File: src/rtl/golden_nonce_queue.sv
// golden_nonce_queue
//
// Purpose:
//   Sits directly downstream of the miner core. Each hash2_valid strobe is
//   qualified against a leading-zero target. Every matching ("golden")
//   nonce_adjust value is queued in a small FIFO. The host side drains the
//   FIFO with a valid/ready handshake, so bursts of golden nonces survive
//   until they are read.
//
// Parameters:
//   DEPTH_LOG2  FIFO depth is 2**DEPTH_LOG2 entries (1..6)
//   ZERO_BITS   number of hash2 MSBs that must be zero for a hit (1..64)
//
// Optional feature macro:
//   GOLDEN_STATS_EN  when defined, hashes_done counts every hash2_valid strobe.
//                    When undefined, hashes_done is tied to zero and no counter
//                    logic exists.
//
// Ports:
//   clk           rising-edge clock, shared with the miner core
//   reset         synchronous, active-high; dominates everything
//   hash2_valid   core result strobe
//   hash2         core final hash (256 bits)
//   nonce_adjust  nonce that produced hash2
//   flush         new work loaded; discard every pending nonce
//   out_ready     consumer accepts the head entry
//   out_valid     FIFO is non-empty
//   out_nonce     FIFO head entry, shown whether or not out_valid is high
//   fifo_count    number of queued entries
//   overflow      sticky flag: a golden nonce was dropped because the FIFO was full
//   hashes_done   count of hash2_valid strobes (stats build only)

module golden_nonce_queue #(
  parameter int DEPTH_LOG2 = 3,
  parameter int ZERO_BITS  = 32
) (
  input  logic                  clk,
  input  logic                  reset,
  input  logic                  hash2_valid,
  input  logic [255:0]          hash2,
  input  logic [31:0]           nonce_adjust,
  input  logic                  flush,
  input  logic                  out_ready,
  output logic                  out_valid,
  output logic [31:0]           out_nonce,
  output logic [DEPTH_LOG2:0]   fifo_count,
  output logic                  overflow,
  output logic [31:0]           hashes_done
);

  localparam int Depth = 1 << DEPTH_LOG2;
  localparam logic [DEPTH_LOG2:0] FullCount = (DEPTH_LOG2 + 1)'(Depth);

  logic [31:0]           mem_q [Depth];

  logic                  hit_d, hit_q;
  logic [31:0]           nonce_q;
  logic [DEPTH_LOG2-1:0] rd_ptr_d, rd_ptr_q;
  logic [DEPTH_LOG2-1:0] wr_ptr_d, wr_ptr_q;
  logic [DEPTH_LOG2:0]   count_d, count_q;
  logic                  overflow_d, overflow_q;

  logic                  is_golden;
  logic                  fifo_full;
  logic                  pop;
  logic                  push_accept;
  logic                  mem_we;

  // Only the top ZERO_BITS of the hash matter. The remaining bits are
  // deliberately ignored.
  logic                  unused_hash_bits;
  assign unused_hash_bits = ^hash2[255-ZERO_BITS:0];

  assign is_golden = hash2_valid && (hash2[255 -: ZERO_BITS] == '0);
  assign fifo_full = (count_q == FullCount);
  assign out_valid = (count_q != '0);
  assign pop       = out_valid & out_ready;

  // A push into a full FIFO is still accepted when a pop frees the head
  // slot in the same cycle.
  assign push_accept = hit_q & (~fifo_full | pop);
  assign mem_we      = push_accept & ~flush;

  // Next-state logic for the qualify stage and the FIFO bookkeeping.
  // flush wins over any push or pop in the same cycle. It also throws away
  // the stage-1 sample taken on the same edge.
  always_comb begin
    hit_d      = is_golden;
    rd_ptr_d   = rd_ptr_q;
    wr_ptr_d   = wr_ptr_q;
    count_d    = count_q;
    overflow_d = overflow_q;

    if (flush) begin
      hit_d      = 1'b0;
      rd_ptr_d   = '0;
      wr_ptr_d   = '0;
      count_d    = '0;
      overflow_d = 1'b0;
    end else begin
      if (push_accept) begin
        wr_ptr_d = wr_ptr_q + DEPTH_LOG2'(1);
      end
      if (pop) begin
        rd_ptr_d = rd_ptr_q + DEPTH_LOG2'(1);
      end
      if (push_accept && !pop) begin
        count_d = count_q + (DEPTH_LOG2 + 1)'(1);
      end else if (pop && !push_accept) begin
        count_d = count_q - (DEPTH_LOG2 + 1)'(1);
      end
      if (hit_q && fifo_full && !pop) begin
        overflow_d = 1'b1;
      end
    end
  end

  // State registers. nonce_q is sampled on every edge. It is only consumed
  // when hit_q is set, so flush does not need to touch it.
  always_ff @(posedge clk) begin
    if (reset) begin
      hit_q      <= 1'b0;
      nonce_q    <= '0;
      rd_ptr_q   <= '0;
      wr_ptr_q   <= '0;
      count_q    <= '0;
      overflow_q <= 1'b0;
    end else begin
      hit_q      <= hit_d;
      nonce_q    <= nonce_adjust;
      rd_ptr_q   <= rd_ptr_d;
      wr_ptr_q   <= wr_ptr_d;
      count_q    <= count_d;
      overflow_q <= overflow_d;
    end
  end

  // Storage is cleared on reset so that out_nonce reads zero afterwards.
  // A slot is written only by an accepted push, so the head entry stays
  // stable while a handshake is stalled.
  always_ff @(posedge clk) begin
    if (reset) begin
      for (int i = 0; i < Depth; i++) begin
        mem_q[i] <= '0;
      end
    end else if (mem_we) begin
      mem_q[wr_ptr_q] <= nonce_q;
    end
  end

  assign out_nonce  = mem_q[rd_ptr_q];
  assign fifo_count = count_q;
  assign overflow   = overflow_q;

`ifdef GOLDEN_STATS_EN
  logic [31:0] hashes_q;

  // Counts every result strobe, including non-hits. The counter wraps
  // naturally at 32 bits, and flush leaves it alone.
  always_ff @(posedge clk) begin
    if (reset) begin
      hashes_q <= '0;
    end else if (hash2_valid) begin
      hashes_q <= hashes_q + 32'd1;
    end
  end

  assign hashes_done = hashes_q;
`else
  assign hashes_done = 32'd0;
`endif

endmodule
File: config.mk
export PLATFORM = asap7
export DESIGN_NAME = golden_nonce_queue
export DESIGN_NICKNAME = d
export VERILOG_FILES = /design/src/rtl/golden_nonce_queue.sv
export SDC_FILE = /design/constraint.sdc
export NUM_CORES = 1
export LEC_CHECK = 0
export BUFFER_PORTS_ARGS = -buffer_cell BUFx2_ASAP7_75t_R
export CAP_MARGIN = 20
export CORE_UTILIZATION = 35
export CORNER = BC
export DETAILED_ROUTE_END_ITERATION = 8
export PLACE_DENSITY = 0.59
export SYNTH_ARGS = -nofsm -noshare
export SYNTH_HDL_FRONTEND = slang
export SYNTH_SLANG_ARGS = --single-unit
export TNS_END_PERCENT = 10
File: constraint.sdc
# times in ps, capacitances in fF
create_clock -name clk -period 260 [get_ports clk]
set_input_delay 26 -clock clk [delete_from_list [all_inputs] [get_ports clk]]
set_output_delay 26 -clock clk [all_outputs]
set_load 2 [all_outputs]
==> flow_summary_export.csv, run 1 <==
group,metric,value,unit
synth,synth.cell_area,234,um^2
global_route,grt-ovfl-total,0,
worst_hold_path,holdCritPathClass,"input port to flip-flop",
finish,fin_nets,2309,
run_status,violations,"setup timing",
power_and_ir_drop,p_leak,198,nW
sta,finalHoldViolCount,0,
floorplanning,fp.dieW,27.9,um
route,num_vias,16800,
job,drv_cap,0,
synth,ys_warn_count,1,
worst_setup_path,worstPathRequired,234,ps
route,drt_iter0_drc,313,
place,place.gp.congestion,0.550,
sta,fin_skew,9.35,ps
power_and_ir_drop,powerDensity,12900,nW/um^2
route,viasPerCell,7.43,
sta,max_freq,3490,MHz
finish,design_area,260,um^2
clocking,clk_pin_slew,16,ps
global_route,first_global_vias,15500,
synth,synthArstFlopShare,0,%
clocking,cts_buffer_depth,3,
synth,synth_top_flop_cell,"DFFHQNx1",
synth,synth.area.top_cells,"DFFHQNx1 38%, OAI21x1 14%, AO21x1 11%",
finish,antenna_cells,0,
synth,post-synth-top-area-cell,"DFFHQNx1",
place,io_buffer_count,106,
floorplanning,die_h,27.9,um
floorplanning,core,662,um^2
power_and_ir_drop,peakVddDrop,6.32,mV
worst_setup_path,slowest_delay,57,ps
floorplanning,io_pins,363,
route,route.detailed.drc,0,
clocking,h-tree-depth,1,
clocking,clk_latency,71,ps
worst_setup_path,startpoint_type,"flip-flop",
synth,synth.top_cell.area_share,37.7,%
worst_setup_path,crit_type,"flip-flop to output pin",
global_route,grt_pass1_wl,8540,um
route,post_drt_wl_per_cell,2.52,um
floorplanning,rows,95,
floorplanning,start_util,35.4,%
finish,mostFrequentLayoutCell,"DFFHQNx1",
clocking,cts_made_buffers,18,
sta,whs,1.86,ps
place,hpwl,3290,um
synth,synthCells,1872,
run_status,status,"finished, violations left",
global_route,grt_usage,8.69,%
sta,fin_crit,286,ps
finish,final_cell_mix,"301 x DFFHQNx1, 296 x AO21x1, 290 x OR2x2",
worst_setup_path,arrival,260,ps
finish,fillerInstances,3254,
synth,synthDistinctLibCells,27,
sta,post-route-period-util,110,%
finish,drive_above_1_share,40.4,%
synth,synth_seq_cells,303,
worst_setup_path,cpMostUsedCell,"BUFx12f",
worst_setup_path,end_kind,"output pin",
route,drt-pass1-iter-count,4,
worst_setup_path,path_cells,"BUFx12f -> BUFx12f -> BUFx16f -> OA211x2 -> OR3x1 -> OA21x2 -> BUFx3",
sta,slew_headroom,37.2,%
synth,syn-mean-instance-area,0.125,um^2
sta,fin_ws,-26.2,ps
sta,rsz0062_at_grt,"yes",
synth,ys_seq_area_share,37.7,%
route,routed_wl,5700,um
finish,syn2layout_area_growth,11.0,%
place,placed_cell_area,238,um^2
sta,slew_viol_final,0,
global_route,grt_max_degree,96,
worst_setup_path,slowest_stage,"DFFHQNx3",
clocking,cts_tree,"done",
floorplanning,dieArea,776,um^2
clocking,clkSinkCount,303,
clocking,root_buffer,"BUFx8",
worst_setup_path,critPathMaxFanout,8,
sta,worst_pin_slew,201,ps
worst_hold_path,hold_path_depth,5,
worst_setup_path,rr_worst_depth,5,
route,drtAntennaViolNets,0,
sta,final-setup-viol-count,32,
==> layer usage <==
| metal | wire length [um] | track usage, % | part of all wire [%] |
|---|---|---|---|
| M2 | 2370 | 21.6 | 42 |
| M4 | 502 | 2.02 | 8.8 |
| M3 | 2730 | 17.6 | 48 |
| M7 | 0 | 0 | 0 |
| M6 | 0 | 0 | 0 |
| M5 | 98 | 0.945 | 1.7 |
==> registers in the layout (all words and copies together), names as in the netlist, named ones only <==
signal	cells
fifo_count	4
hit_q	1
mem_q	256
nonce_q	32
overflow	1
rd_ptr_q	3
wr_ptr_q	3
==> report_power, final <==
part           total (mW)  internal [mW]  switching, mW
registers            1.80           1.76         0.0426
logic               0.135         0.0643         0.0709
clock network        1.41          0.746          0.663
==> path summary, 6_finish.rpt <==
path	start	slack, ps	endpoint
max reg2reg	fifo_count[2]	37	mem_q[5][8]
min reg2reg	overflow	48	overflow
min	nonce_adjust[2]	2	nonce_q[2]
max	flip-flop	-26	out_nonce[4]
==> critical path: cells and delay by family, from the launching register on <==
family	cells	cell delay (ps)
buf+inv	4	68
flops	1	57
compound gates	2	36
simple gates	1	21
==> what timing repair did <==
action	CTS	global route
setup endpoints to repair	32	32
gates resized for setup	50	15
hold buffers	123	1
setup buffers	7	0
pin swaps	8	8
cloned	11	2
endpoints found under the hold margin	46	1
==> Yosys cell counts, types with 10 or more instances <==
library cell  instances
OAI21x1             289
OA21x2               34
AND3x1               10
AND2x2               38
AO21x1              296
BUFx6f               51
OR4x1                11
BUFx3                16
OR2x2               290
OR3x1                35
BUFx2               160
NAND2x1             107
INVx1               112
OA211x2             100
DFFHQNx1            303
==> logic make-up (layout without fill, tap and decap cells) <==
| kind of cell | Yosys count | after routing | share of synthesized area [%] |
|---|---|---|---|
| AO/OA/AOI/OAI | 721 | 721 | 32.1 |
| XOR/XNOR | 2 | 2 | 0.137 |
| adder cells (fa/ha/maj) | 1 | 1 | 0.0872 |
| buffers and inverters | 340 | 462 | 10.9 |
| flip-flops | 303 | 303 | 37.7 |
| other | 1 | 32 | 0.0187 |
| AND/OR/NAND/NOR | 504 | 504 | 19.1 |
==> through the flow <==
step / util, % / worst slack (ps) / instances / setup TNS (ps) / power (mW)
after floorplan: - / 19.5 / 1903 / 0 / 1.95
after global placement: 35.9 / 31.0 / 2089 / 0 / 1.96
after detailed placement: 35.9 / 31.5 / 2089 / 0 / 1.96
after CTS: 39.2 / -23.2 / 2260 / -677 / 3.37
after global routing: 39.3 / -31.8 / 2263 / -917 / 3.42
final: 39.3 / -26.2 / 2263 / -706 / 3.35
==> area by class of cell <==
cell class / instances / area, um^2 / area share, %
tap: 238 / 6.94 / 2.67
sequential: 303 / 88.4 / 34.0
multi-input combinational: 1228 / 120 / 46.2
timing repair buffer: 319 / 30.3 / 11.6
tie: 32 / 1.40 / 0.538
inverter: 113 / 5.04 / 1.94
clock inverter: 3 / 0.846 / 0.325
clock buffer: 27 / 6.85 / 2.64
No activity file was read; power rests on OpenSTA's default activity.
==> run 2, diff against run 1 <==
--- a/config.mk
+++ b/config.mk
@@ -5,12 +5,13 @@
 export SDC_FILE = /design/constraint.sdc
 export NUM_CORES = 1
 export LEC_CHECK = 0
+export ABC_AREA = 1
 export BUFFER_PORTS_ARGS = -buffer_cell BUFx2_ASAP7_75t_R
 export CAP_MARGIN = 20
-export CORE_UTILIZATION = 35
+export CORE_UTILIZATION = 56
 export CORNER = BC
 export DETAILED_ROUTE_END_ITERATION = 8
-export PLACE_DENSITY = 0.59
+export PLACE_DENSITY = 0.85
 export SYNTH_ARGS = -nofsm -noshare
 export SYNTH_HDL_FRONTEND = slang
 export SYNTH_SLANG_ARGS = --single-unit
==> run 2 against run 1 <==
Net effect:
- the flow still finishes with violations (setup timing)
- sequential share of layout area increased by 1.7 points
- first-iteration DRC count increased by 13%
- clock-buffer cell count increased by 33
- maximum frequency increased by 3.7%
- utilization increased by 26 points
- clock power increased by 4%
- cell count decreased by 17%
- worst setup slack improved by 10 ps
- total power increased by 4.8%
- largest power group unchanged
==> flow_summary_export.csv, run 2 <==
group,metric,value,unit
finish,multiInputGateArea,113,um^2
sta,slew_viol_final,0,
finish,largest_register_ffs,256,
synth,synth_seq_cells,303,
route,wl_m2,1670,um
route,drtAntennaViolNets,0,
sta,finalHoldViolCount,0,
clocking,clkSinkCount,303,
global_route,grt_usage,12.3,%
sta,fin_ws,-16.1,ps
synth,synthCells,1509,
clocking,h-tree-depth,2,
route,num_vias,15000,
route,route.detailed.drc,0,
worst_setup_path,endpoint,"out_nonce[9]",
finish,mostFrequentLayoutCell,"AO21x1",
synth,ys_warn_count,1,
global_route,grt_max_degree,54,
finish,final_cell_mix,"323 x AO21x1, 301 x DFFHQNx1, 270 x OAI21x1",
place,place.gp.congestion,0.574,
finish,syn2layout_area_growth,14.2,%
synth,synth.top_cell.area_share,40.7,%
clocking,cts_tree,"done",
finish,seqCellArea,88.4,um^2
place,io_buffer_count,106,
route,drt-pass1-iter-count,4,
worst_setup_path,reg2reg_slack,14,ps
clocking,clk_latency,72,ps
job,drv_cap,0,
sta,final-setup-viol-count,32,
clocking,clk_pin_slew,13,ps
route,drt_iter0_drc,355,
synth,synth.cell_area,217,um^2
power_and_ir_drop,p_leak,162,nW
floorplanning,io_pins,363,
global_route,grt_pass1_wl,7530,um
route,post_drt_wl_per_cell,2.57,um
worst_setup_path,r2r_end,"mem_q[5][8]",
power_and_ir_drop,peakVddDrop,5.04,mV
sta,slew_headroom,60.5,%
route,routed_wl,4850,um
sta,post-route-period-util,106,%
synth,yosysMostFrequentCell,"AO21x1",
sta,rsz0062_at_grt,"yes",
route,dr_wl_m3,2400,um
global_route,first_global_vias,14200,
worst_setup_path,worstPathRequired,234,ps
synth,synth_common_cells,"323 x AO21x1, 303 x DFFHQNx1, 270 x OAI21x1, 257 x NAND3x1, 135 x BUFx2",
sta,worst_pin_slew,126,ps
finish,fin_nets,2015,
power_and_ir_drop,total_power,3.51,mW
power_and_ir_drop,powerDensity,14200,nW/um^2
worst_setup_path,end_kind,"output pin",
place,detailedPlace.worstSlack,22.8,ps
sta,whs,2.54,ps
global_route,grt-ovfl-total,0,
worst_setup_path,crit_type,"flip-flop to output pin",
synth,syn-mean-instance-area,0.144,um^2
place,dp.cells,1678,
clocking,cts_made_buffers,36,
synth,synth.area.top_cells,"DFFHQNx1 41%, NAND3x1 19%, OAI21x1 15%",
floorplanning,start_util,56.9,%
sta,max_freq,3620,MHz
run_status,status,"finished, violations left",
floorplanning,dieArea,470,um^2
finish,fillerInstances,1681,
clocking,cts_buffer_depth,3,
worst_setup_path,critPathMaxFanout,8,
floorplanning,rows,72,
run_status,violations,"setup timing",
worst_setup_path,startpoint_type,"flip-flop",
synth,post-synth-top-area-cell,"DFFHQNx1",
place,hpwl,2760,um
floorplanning,core,381,um^2
synth,synthArstFlopShare,0,%
sta,fin_skew,5.02,ps
finish,final_cells,1889,
worst_setup_path,rr_worst_depth,8,
synth,synth_top_flop_cell,"DFFHQNx1",
finish,antenna_cells,0,
floorplanning,die_h,21.7,um
synth,synthDistinctLibCells,22,
worst_setup_path,arrival,250,ps
finish,largest-register,"mem_q",
finish,drive_above_1_share,24.2,%
sta,fin_crit,276,ps
route,viasPerCell,7.93,
clocking,root_buffer,"BUFx4",
floorplanning,fp.dieW,21.7,um
synth,ys_seq_area_share,40.7,%
worst_setup_path,r2r_start,"fifo_count[3]",
worst_hold_path,holdCritPathClass,"input port to flip-flop",
route,wl_m4,681,um
## run 2: through the flow
step	utilization [%]	TNS, ps	cell area, um^2
final	65.0	-378	248
after global placement	59.1	0	225
after floorplan	-	0	218
after CTS	64.8	-267	247
after detailed placement	59.1	0	225
after global routing	65.0	-657	248
## run 2: repair_timing
action | 4_1_cts | 5_1_grt
hold buffers | 128 | 4
gates resized for setup | 41 | 14
gates cloned | 10 | 1
pin swaps | 4 | 7
endpoints found under the setup margin | 32 | 32
hold endpoints to repair | 44 | 4
setup buffers | 6 | 0
## run 2: how the worst min path moves through the flow
stage               cells past startpoint      endpoint             start  slack (ps)
global route                            5    nonce_q[0]   nonce_adjust[0]         0.3
floorplan                               1    nonce_q[0]   nonce_adjust[0]          28
finish                                  5   nonce_q[11]  nonce_adjust[11]           3
detailed placement                      1  mem_q[3][13]      mem_q[3][13]          34
global placement                        1  mem_q[3][16]      mem_q[3][16]          34
CTS                                     5   nonce_q[26]  nonce_adjust[26]         0.2
## run 2: area by class of cell
type,count,share of cell area (%)
multi-input combinational,980,45.8
sequential,303,35.7
timing repair buffer,310,11.6
clock buffer,60,3.54
tap,144,1.69
inverter,57,1.05
tie,32,0.565
clock inverter,2,0.0589
timing repair inverter,1,0.0353
## run 2: where the power goes
| group | switching, mW | internal, mW | total [mW] |
|---|---|---|---|
| Combinational | 0.162 | 0.105 | 0.267 |
| Clock | 0.638 | 0.833 | 1.47 |
| Sequential | 0.00533 | 1.77 | 1.77 |
## run 2: worst max-delay path, stage by stage, from the launching register on
cell and delay, ps:
DFFHQNx2 42, BUFx6f 20, BUFx12f 17, BUFx8 21, AO21x1 16, AO21x1 16, AO21x1 17, NAND2x1 10
BUFx3 15
## run 2: cells by family (layout without fill, tap and decap cells)
logic type,count (synthesis),count (layout),synth area share [%]
AND/OR/NAND/NOR,379,379,24.1
buffers and inverters,225,430,7.09
AO/OA/AOI/OAI,600,600,27.9
adder cells (fa/ha/maj),1,1,0.0941
flip-flops,303,303,40.7
other,1,32,0.0202
## run 2: layer usage
layer	GRT usage [%]	share of wire, %	vias to the layer above
M1	-	-	5598
M7	0	0	-
M3	25.5	49	1126
M2	28.6	34	8138
M6	0	0.021	0
M5	1.96	2.1	4
M4	3.76	14	109
==> run 3, diff against run 2 <==
==> constraint.sdc (replaced) <==
# times in ps, capacitances in fF
create_clock -name clk -period 260 [get_ports clk]
set_input_delay 26 -clock clk [delete_from_list [all_inputs] [get_ports clk]]
set_output_delay 26 -clock clk [all_outputs]
set_load 0.5 [all_outputs]
==> run 3 against run 2 <==
Net effect:
- the run still ends with setup timing unresolved
- via count rose by 0.33%
- register-to-register slack worse by 13 ps
- first-iteration DRC count is 0.85% higher
- routed wire length down 0.23%
- worst setup slack worse by 2.3 ps
- sequential power hardly changed
- maximum frequency is 0.82% lower
- clock power is essentially flat
- flip-flop and latch count did not move
- largest cell class unchanged
==> flow_summary_export.csv, run 3 (synthesis gave the netlist of run 2 again) <==
group,metric,value,unit
run_status,status,"finished, violations left",
run_status,violations,"setup timing",
floorplanning,start_util,56.9,%
place,hpwl,2750,um
floorplanning,die_h,21.7,um
clocking,cts_tree,"done",
worst_setup_path,end_kind,"output pin",
route,drt-pass1-iter-count,4,
clocking,clk_pin_slew,12,ps
worst_setup_path,critPathMaxFanout,7,
sta,post-route-period-util,107,%
power_and_ir_drop,powerDensity,14300,nW/um^2
job,drv_cap,0,
clocking,cts_buffer_depth,3,
sta,tns,-469,ps
sta,worst_pin_slew,162,ps
route,post_drt_wl_per_cell,2.55,um
route,routed_wl,4840,um
place,place.gp.congestion,0.570,
finish,antenna_cells,0,
worst_setup_path,slowest_delay,52,ps
floorplanning,io_pins,363,
power_and_ir_drop,p_seq_share,50.1,%
route,drtAntennaViolNets,0,
floorplanning,fp.dieW,21.7,um
worst_setup_path,cpMostUsedCell,"AO21x1",
place,dp.cells,1677,
power_and_ir_drop,p_leak,161,nW
worst_hold_path,holdCritPathClass,"input port to flip-flop",
worst_setup_path,path_cells,"BUFx6f -> INVx8 -> BUFx16f -> AO21x1 -> AO21x1 -> AO21x1 -> NAND2x1 -> BUFx3",
route,num_vias,15000,
clocking,clk_latency,73,ps
global_route,first_global_vias,14200,
finish,final_cells,1896,
worst_setup_path,crit_type,"flip-flop to output pin",
global_route,gr-usage-m2,29.1,%
sta,fin_ws,-18.4,ps
finish,final_cell_mix,"323 x AO21x1, 301 x DFFHQNx1, 270 x OAI21x1",
sta,slew_headroom,49.5,%
global_route,grt_usage,12.2,%
sta,rsz0062_at_grt,"yes",
route,route.detailed.drc,0,
finish,fillerInstances,1727,
clocking,clkSinkCount,303,
finish,seqCellArea,88.4,um^2
floorplanning,core,381,um^2
power_and_ir_drop,clockPowerShare,42.6,%
finish,fin_nets,2019,
worst_setup_path,startpoint_type,"flip-flop",
sta,fin_crit,278,ps
floorplanning,rows,72,
floorplanning,dieArea,470,um^2
global_route,grt_pass1_wl,7460,um
power_and_ir_drop,p_sw,0.803,mW
worst_setup_path,slowest_stage,"DFFHQNx2",
power_and_ir_drop,p_int,2.73,mW
sta,final-setup-viol-count,32,
route,drt_iter0_drc,358,
global_route,grt_max_degree,65,
worst_setup_path,arrival,252,ps
finish,largest_register_ffs,256,
place,io_buffer_count,106,
global_route,grt-ovfl-total,0,
finish,drive_above_1_share,24.5,%
place,placed_cell_area,224,um^2
power_and_ir_drop,combPwrFrac,7.3,%
clocking,cts_made_buffers,36,
sta,slew_viol_final,0,
worst_setup_path,worstPathRequired,234,ps
global_route,grt-busiest-layer,"M2",
power_and_ir_drop,swShare,22.7,%
sta,fin_skew,4.83,ps
finish,syn2layout_area_growth,14.3,%
clocking,root_buffer,"BUFx4",
clocking,h-tree-depth,2,
power_and_ir_drop,peakVddDrop,6.57,mV
global_route,grt_use_m3,24.7,%
global_route,use_m4,3.42,%
route,viasPerCell,7.92,
finish,mostFrequentLayoutCell,"AO21x1",
finish,largest-register,"mem_q",
sta,max_freq,3590,MHz
sta,finalHoldViolCount,0,
finish,design_area,248,um^2
finish,multiInputGateArea,113,um^2
[run 3: final cells by class]
type / instances / area share, %
repair buffers: 314 / 11.4
multi-input cells: 980 / 45.8
clock inverters: 3 / 0.0883
inverters: 57 / 1.07
tie cells: 32 / 0.565
repair inverters: 1 / 0.0353
flip-flops and latches: 303 / 35.7
clock buffers: 62 / 3.65
well taps: 144 / 1.69
[run 3: worst max-delay path: cells and delay by family (launching register included)]
kind | cells | cell delay (ps)
AO/OA/AOI/OAI | 3 | 48
AND/OR/NAND/NOR | 1 | 14
flip-flops | 1 | 52
buffers and inverters | 4 | 60
[run 3: final timing paths]
kind,slack (ps),startpoint,cells after the start,end
min,2,nonce_adjust[24],5,nonce_q[24]
max reg2reg,1,fifo_count[3],7,mem_q[3][30]
max,-18,flip-flop,8,out_nonce[15]
min reg2reg,35,mem_q[7][21],1,mem_q[7][21]
[run 3: what timing repair did]
item | 4_1_cts | 5_1_grt
hold buffers | 130 | 7
resized for setup | 44 | 19
pin swaps | 12 | 39
setup endpoints to repair | 32 | 32
setup buffers | 3 | 2
endpoints found under the hold margin | 50 | 7
gates cloned | 8 | 4
[run 3: metrics by stage]
stage	hold WS (ps)	power [mW]	utilization [%]	setup slack, ps
final	1.96	3.53	65.0	-18.4
after global routing	0.186	3.60	65.0	-27.2
after CTS	0.00872	3.53	64.6	-14.3
after detailed placement	34.5	2.03	58.9	15.2
after global placement	34.2	2.03	58.9	18.3
after floorplan	28.2	1.99	-	25.7
[run 3: power by group through the flow]
stage / Sequential [mW] / Clock [mW] / Combinational [mW]
5_1_grt: 1.77 / 1.56 / 0.267
2_1_floorplan: 1.83 / 0 / 0.161
6_report: 1.77 / 1.50 / 0.258
4_1_cts: 1.77 / 1.50 / 0.249
3_3_place_gp: 1.83 / 0 / 0.200
3_5_place_dp: 1.83 / 0 / 0.202
[run 3: layer usage]
| layer | wire length [um] | part of all wire, % |
|---|---|---|
| M2 | 1720 | 35 |
| M3 | 2320 | 48 |
| M4 | 702 | 15 |
| M5 | 95 | 2.0 |
| M6 | 0 | 0 |
| M7 | 0 | 0 |
